File: config.mk
export PLATFORM = ihp-sg13g2
export DESIGN_NAME = sail_muldiv
export DESIGN_NICKNAME = d
export VERILOG_FILES = /design/src/rtl/sail_muldiv_pkg.sv /design/src/rtl/sail_muldiv_negate.sv /design/src/rtl/sail_muldiv.sv
export SDC_FILE = /design/constraint.sdc
export NUM_CORES = 1
export LEC_CHECK = 0
export BUFFER_PORTS_ARGS = -buffer_cell sg13g2_buf_2
export CORE_ASPECT_RATIO = 0.7
export CORE_UTILIZATION = 64
export DETAILED_ROUTE_END_ITERATION = 10
export GPL_ROUTABILITY_DRIVEN = 0
export PLACE_DENSITY = 0.87
export SYNTH_ARGS = -nofsm -noshare
export SYNTH_HDL_FRONTEND = slang
export SYNTH_HIERARCHICAL = 1
export SYNTH_SLANG_ARGS = --single-unit
File: constraint.sdc
create_clock -name clk -period 4.3 [get_ports clk]
set_input_delay 0.43 -clock clk [delete_from_list [all_inputs] [get_ports clk]]
set_output_delay 0.43 -clock clk [all_outputs]
set_load 0.005 [all_outputs]
File: src/rtl/sail_muldiv_pkg.sv
// Shared sail-core encodings for the M-extension unit: funct3 opcodes and FSM states.
package sail_muldiv_pkg;

  typedef enum logic [2:0] {
    OP_MUL    = 3'd0,
    OP_MULH   = 3'd1,
    OP_MULHSU = 3'd2,
    OP_MULHU  = 3'd3,
    OP_DIV    = 3'd4,
    OP_DIVU   = 3'd5,
    OP_REM    = 3'd6,
    OP_REMU   = 3'd7
  } op_e;

  typedef enum logic [1:0] {
    ST_IDLE = 2'd0,
    ST_BUSY = 2'd1,
    ST_DONE = 2'd2
  } state_e;

endpackage

File: src/rtl/sail_muldiv_negate.sv
// Conditional two's-complement negation; used both to take operand magnitudes and to
// restore result signs.
module sail_muldiv_negate #(
  parameter int W = 32
) (
  input  logic [W-1:0] val_i,
  input  logic         neg_i,
  output logic [W-1:0] res_o
);

  assign res_o = neg_i ? (~val_i + {{(W-1){1'b0}}, 1'b1}) : val_i;

endmodule

File: src/rtl/sail_muldiv.sv
// Iterative RV32M multiply/divide: radix-2 shift-add multiply and restoring divide,
// one bit per cycle on operand magnitudes, with valid/ready handshakes and flush.
import sail_muldiv_pkg::*;

module sail_muldiv #(
  parameter int XLEN = 32
) (
  input  logic            clk,
  input  logic            rst_n,
  input  logic            in_valid,
  output logic            in_ready,
  input  logic [2:0]      in_op,
  input  logic [XLEN-1:0] in_a,
  input  logic [XLEN-1:0] in_b,
  input  logic            flush,
  output logic            out_valid,
  input  logic            out_ready,
  output logic [XLEN-1:0] out_result
);

  localparam int CNT_W = $clog2(XLEN + 1);
  localparam logic [XLEN-1:0] MOST_NEG = {1'b1, {(XLEN-1){1'b0}}};

  state_e            state_q;
  op_e               op_q;
  logic              neg_q, neg_rem_q;
  logic [XLEN-1:0]   b_mag_q;
  logic [2*XLEN-1:0] acc_q;
  logic [CNT_W-1:0]  cnt_q;
  logic              in_ready_q, out_valid_q;
  logic [XLEN-1:0]   result_q;

  logic              a_signed, b_signed, a_neg, b_neg;
  logic [XLEN-1:0]   a_mag, b_mag;
  logic              div_zero, div_ovf;
  logic [XLEN-1:0]   special_res;

  always_comb begin
    a_signed = (in_op == OP_MULH) || (in_op == OP_MULHSU) || (in_op == OP_DIV) || (in_op == OP_REM);
    b_signed = (in_op == OP_MULH) || (in_op == OP_DIV) || (in_op == OP_REM);
    a_neg    = a_signed && in_a[XLEN-1];
    b_neg    = b_signed && in_b[XLEN-1];
    div_zero = in_op[2] && (in_b == '0);
    div_ovf  = in_op[2] && !in_op[0] && (in_a == MOST_NEG) && (&in_b);
    special_res = '0;
    if (div_zero)     special_res = in_op[1] ? in_a : '1;
    else if (div_ovf) special_res = in_op[1] ? '0 : in_a;
  end

  sail_muldiv_negate #(.W(XLEN)) u_neg_a (.val_i(in_a), .neg_i(a_neg), .res_o(a_mag));
  sail_muldiv_negate #(.W(XLEN)) u_neg_b (.val_i(in_b), .neg_i(b_neg), .res_o(b_mag));

  // acc_q holds {partial high / remainder, multiplier / dividend-quotient}
  logic [XLEN:0]     mul_sum, div_shift, div_diff;
  logic              div_ge;
  logic [2*XLEN-1:0] mul_nx, div_nx, acc_nx;

  always_comb begin
    mul_sum   = {1'b0, acc_q[2*XLEN-1:XLEN]} + (acc_q[0] ? {1'b0, b_mag_q} : '0);
    mul_nx    = {mul_sum, acc_q[XLEN-1:1]};
    div_shift = {acc_q[2*XLEN-1:XLEN], acc_q[XLEN-1]};
    div_diff  = div_shift - {1'b0, b_mag_q};
    div_ge    = !div_diff[XLEN];
    div_nx    = {(div_ge ? div_diff[XLEN-1:0] : div_shift[XLEN-1:0]), acc_q[XLEN-2:0], div_ge};
    acc_nx    = op_q[2] ? div_nx : mul_nx;
  end

  logic [2*XLEN-1:0] prod_fix;
  logic [XLEN-1:0]   quo_fix, rem_fix, final_res;

  sail_muldiv_negate #(.W(2*XLEN)) u_neg_p (.val_i(acc_nx), .neg_i(neg_q), .res_o(prod_fix));
  sail_muldiv_negate #(.W(XLEN)) u_neg_q (.val_i(acc_nx[XLEN-1:0]), .neg_i(neg_q), .res_o(quo_fix));
  sail_muldiv_negate #(.W(XLEN)) u_neg_r (.val_i(acc_nx[2*XLEN-1:XLEN]), .neg_i(neg_rem_q), .res_o(rem_fix));

  always_comb begin
    final_res = '0;
    case (op_q)
      OP_MUL:                        final_res = prod_fix[XLEN-1:0];
      OP_MULH, OP_MULHSU, OP_MULHU:  final_res = prod_fix[2*XLEN-1:XLEN];
      OP_DIV, OP_DIVU:               final_res = quo_fix;
      OP_REM, OP_REMU:               final_res = rem_fix;
    endcase
  end

  always_ff @(posedge clk or negedge rst_n) begin
    if (!rst_n) begin
      state_q     <= ST_IDLE;
      op_q        <= OP_MUL;
      neg_q       <= 1'b0;
      neg_rem_q   <= 1'b0;
      b_mag_q     <= '0;
      acc_q       <= '0;
      cnt_q       <= '0;
      in_ready_q  <= 1'b1;
      out_valid_q <= 1'b0;
      result_q    <= '0;
    end else if (flush) begin
      state_q     <= ST_IDLE;
      cnt_q       <= '0;
      in_ready_q  <= 1'b1;
      out_valid_q <= 1'b0;
    end else begin
      case (state_q)
        ST_IDLE: begin
          if (in_valid) begin
            op_q       <= op_e'(in_op);
            neg_q      <= a_neg ^ b_neg;
            neg_rem_q  <= a_neg;
            b_mag_q    <= b_mag;
            acc_q      <= {{XLEN{1'b0}}, a_mag};
            in_ready_q <= 1'b0;
            if (div_zero || div_ovf) begin
              result_q    <= special_res;
              out_valid_q <= 1'b1;
              cnt_q       <= '0;
              state_q     <= ST_DONE;
            end else begin
              cnt_q   <= CNT_W'(XLEN);
              state_q <= ST_BUSY;
            end
          end
        end
        ST_BUSY: begin
          acc_q <= acc_nx;
          cnt_q <= cnt_q - 1'b1;
          if (cnt_q == CNT_W'(1)) begin
            result_q    <= final_res;
            out_valid_q <= 1'b1;
            state_q     <= ST_DONE;
          end
        end
        ST_DONE: begin
          if (out_ready) begin
            out_valid_q <= 1'b0;
            in_ready_q  <= 1'b1;
            state_q     <= ST_IDLE;
          end
        end
        default: state_q <= ST_IDLE;
      endcase
    end
  end

  assign in_ready   = in_ready_q;
  assign out_valid  = out_valid_q;
  assign out_result = result_q;

endmodule

==> out/qor.csv <==
stage,metric,value,unit
status,outcome,finished with violations,
status,violations in the final reports,max-fanout violations,
setup_path,Critical Setup Path Class,reg2reg,
min_path,HP Start,flush,
floorplan,die outline area,65000,sq um
final_layout,Area Overhead vs Synth,8.77,%
sta,final clock skew,0.00855,ns
final_layout,most frequent standard cell in the layout excluding fill and tap cells,sg13g2_o21ai_1,
final_layout,fraction of layout cells with a size suffix above 1,8.31,%
min_path,Hold Crit Class,in2reg,
setup_path,flop2flop setup slack,0.18,ns
clock_tree,number of buffers created by CTS,49,
floorplan,std cell rows,48,
synthesis,number of warnings reported in the yosys synthesis log,8,
run,max-cap violation count,0,
sta,Setup Viol. Count Final,0,
setup_path,kind of start point of the critical path,flop,
setup_path,Arrival @ worst endpoint,4.37,ns
setup_path,origin of the critical flop-to-flop path,acc_q[32],
clock_tree,clock tree from TritonCTS,built,
clock_tree,Clock Root Buffer,sg13g2_buf_8,
global_route,maximum number of pins on one net before global-route repair,17,
global_route,global route total overflow,0,
setup_path,endpoint type of the worst setup path,flop,
global_route,global routing usage on Metal4,1.41,%
floorplan,die width,297,um
synthesis,mean area per synthesized cell,12.4,sq um
route,routed length per placed instance,29.8,um
route,remaining design rule violation count,0,
setup_path,path depth of the worst reg2reg path,28,
clock_tree,CTS sink count,143,
floorplan,floorplan die height,219,um
clock_tree,H-tree level count,5,
global_route,total routing usage reported by global routing,15.8,%
global_route,first-pass GRT wire length,124000,um
global_route,GR Layer Usage Metal3,25.3,%
final_layout,"commonest non-fill, non-tap cells in the layout","350 x sg13g2_o21ai_1, 292 x sg13g2_nand2_1, 286 x sg13g2_xnor2_1, 264 x sg13g2_buf_1, 172 x sg13g2_a21oi_1",
sta,slew at the pin with the worst max-slew slack,0.693,ns
sta,time the worst path needs with I/O delays and setup,4.12,ns
global_route,Metal2 capacity usage during global routing,38.0,%
clock_tree,clock transition at the registers of the reported paths,0.03,ns
route,via count,19400,
setup_path,required time worst endpoint,4.55,ns
final_layout,Final Net Count,2767,
sta,number of max-slew violations in the final report,0,
pwr,leakage,1090,nW
synthesis,count of state elements after synthesis,143,
final_layout,final antenna diode count,0,
sta,number of max-fanout violations in the final report,1,
setup_path,CP Max Fanout,8,
synthesis,biggest area contributors in the synthesized netlist,"sg13g2_dfrbpq_1 23%, sg13g2_xnor2_1 13%, sg13g2_o21ai_1 10%",
route,number of antenna-violating nets in the routed design,0,
route,DR iter-0 viols,1784,
synthesis,count of different cell masters after synthesis,37,
final_layout,Util after Layout,70.6,%
setup_path,endpoint of the lowest-slack register-to-register path,out_result[24],
placement,detailed placer's ending HPWL,62800,um
placement,number of buffer cells added on primary ports,105,
route,Avg Vias per Cell,7.15,
min_path,hold path endpoint,state_q[0],
synthesis,sequential area share after synthesis,22.7,%
synthesis,cell type with the highest aggregate area in the netlist,sg13g2_dfrbpq_1,
global_route,vias in the first global route,17900,
sta,Max-slew headroom,72.4,%
synthesis,Cells after Synth,2498,
floorplan,tapcell count,0,
placement,placed cell count,2629,
synthesis,Yosys top cell area share,22.7,%
synthesis,syn nets,2570,
setup_path,peak per-stage delay on the critical path,0.28,ns
clock_tree,insertion delay of the later-clocked pin in the worst-skew pair,0.38,ns
synthesis,post-synth design cell area,30900,sq um
global_route,most utilized layer in the global route result,Metal2,
sta,Peak Freq,243,MHz
floorplan,effective utilization at floorplan,64.9,%
min_path,number of cells traversed by the worst hold path,2,
route,final wirelength,80800,um
setup_path,crit path max-delay cell type,sg13g2_dfrbpq_1,
route,Initial DRT Pass Iterations,5,
clock_tree,maximum buffer depth of the clock tree,3,
floorplan,boundary pin count,106,
sta,post-route fraction of the period consumed by the critical path,95.9,%
global_route,number of antenna violations at the first check in global routing,0,
sta,number of hold violations in the final report,0,
final_layout,non-filler cells in the finished layout,2708,
setup_path,cell occurring most often along the worst timing path,sg13g2_o21ai_1,
floorplan,total core area,47600,sq um
pwr,worst IR drop on VDD,0.00615,V
pwr,Power Dens Cells,344,nW/um^2
power by group:
part	total [mW]	internal (mW)	switching, mW
sequential	2.95	2.53	0.420
clock	1.66	1.11	0.540
combinational	6.93	2.84	4.09
repair_timing:
| action | CTS | global route |
|---|---|---|
| setup endpoints to repair | 0 | 30 |
| hold buffers | 0 | 0 |
| setup buffers | 0 | 15 |
| gates resized for setup | 0 | 19 |
per-layer routing:
layer | wire, um | vias to the layer above
Metal5 | 365 | -
Metal4 | 8650 | 40
Metal3 | 36100 | 1434
Metal2 | 35700 | 8873
Metal1 | - | 9025
sequential cells by signal (all words and copies together) (netlist names):
register	flops
in_ready	1
neg_q	1
b_mag_q	32
out_result	32
out_valid	1
op_q	3
state_q	2
neg_rem_q	1
cnt_q	6
acc_q	64
critical path: cells and delay by family (launching register included):
kind,cells,cell delay [ns]
AO/OA/AOI/OAI,10,1.29
multiplexers,1,0.13
XOR/XNOR,2,0.32
AND/OR/NAND/NOR,10,1.35
flip-flops,1,0.28
buffers and inverters,5,0.59
synth_stat cells, drive strengths merged:
cell and count:
nand3 41, dfrbpq 143, nor3 47, buf 241, mux2 102, nor2b 70
or3 16, inv 61, nor4 60, and4 6, nand2 293, xor2 31
or4 27, a22oi 60, nand4 34, and3 7, nand3b 9, or2 70
nand2b 70, a21oi 178, a21o 33, xnor2 286, nor2 159, a221oi 17
o21ai 350, and2 87
logic make-up (layout without fill, tap and decap cells):
family / Yosys count / in the layout / synth area share [%]
multiplexers: 102 / 102 / 6.00
flip-flops: 143 / 143 / 22.7
XOR/XNOR: 317 / 317 / 14.9
buffers and inverters: 302 / 512 / 7.81
AND/OR/NAND/NOR: 996 / 996 / 28.7
AO/OA/AOI/OAI: 638 / 638 / 19.8
stage by stage:
stage               setup WS, ns  TNS, ns  total power [mW]  area (sq um)  hold WS (ns)
floorplan                  0.719        0              7.94         30900         0.270
global placement           0.269        0              9.23         31700         0.272
detailed placement        0.0849        0              9.47         31700         0.276
CTS                      0.00942        0              11.2         33300         0.198
global route             -0.0472   -0.151              12.2         33600         0.207
finish                     0.176        0              11.5         33600         0.234
final cells by class:
type / count / area [sq um]
Sequential cell: 143 / 7010
Timing Repair Buffer: 387 / 3090
Fill cell: 2249 / 14000
Clock inverter: 15 / 81.6
Multi-Input combinational cell: 2053 / 21500
Clock buffer: 49 / 1500
Inverter: 61 / 332
how the worst max path moves through the flow:
stage               start              to  slack, ns  depth (start not counted)
2_1_floorplan  b_mag_q[0]  out_result[20]       0.72                         29
3_3_place_gp   b_mag_q[1]  out_result[24]       0.27                         25
3_5_place_dp   b_mag_q[0]  out_result[22]       0.08                         25
4_1_cts        b_mag_q[1]  out_result[22]      0.009                         25
5_1_grt        b_mag_q[1]  out_result[24]      -0.05                         29
6_report        acc_q[32]  out_result[24]       0.18                         28
No activity file was read; power rests on OpenSTA's default activity.
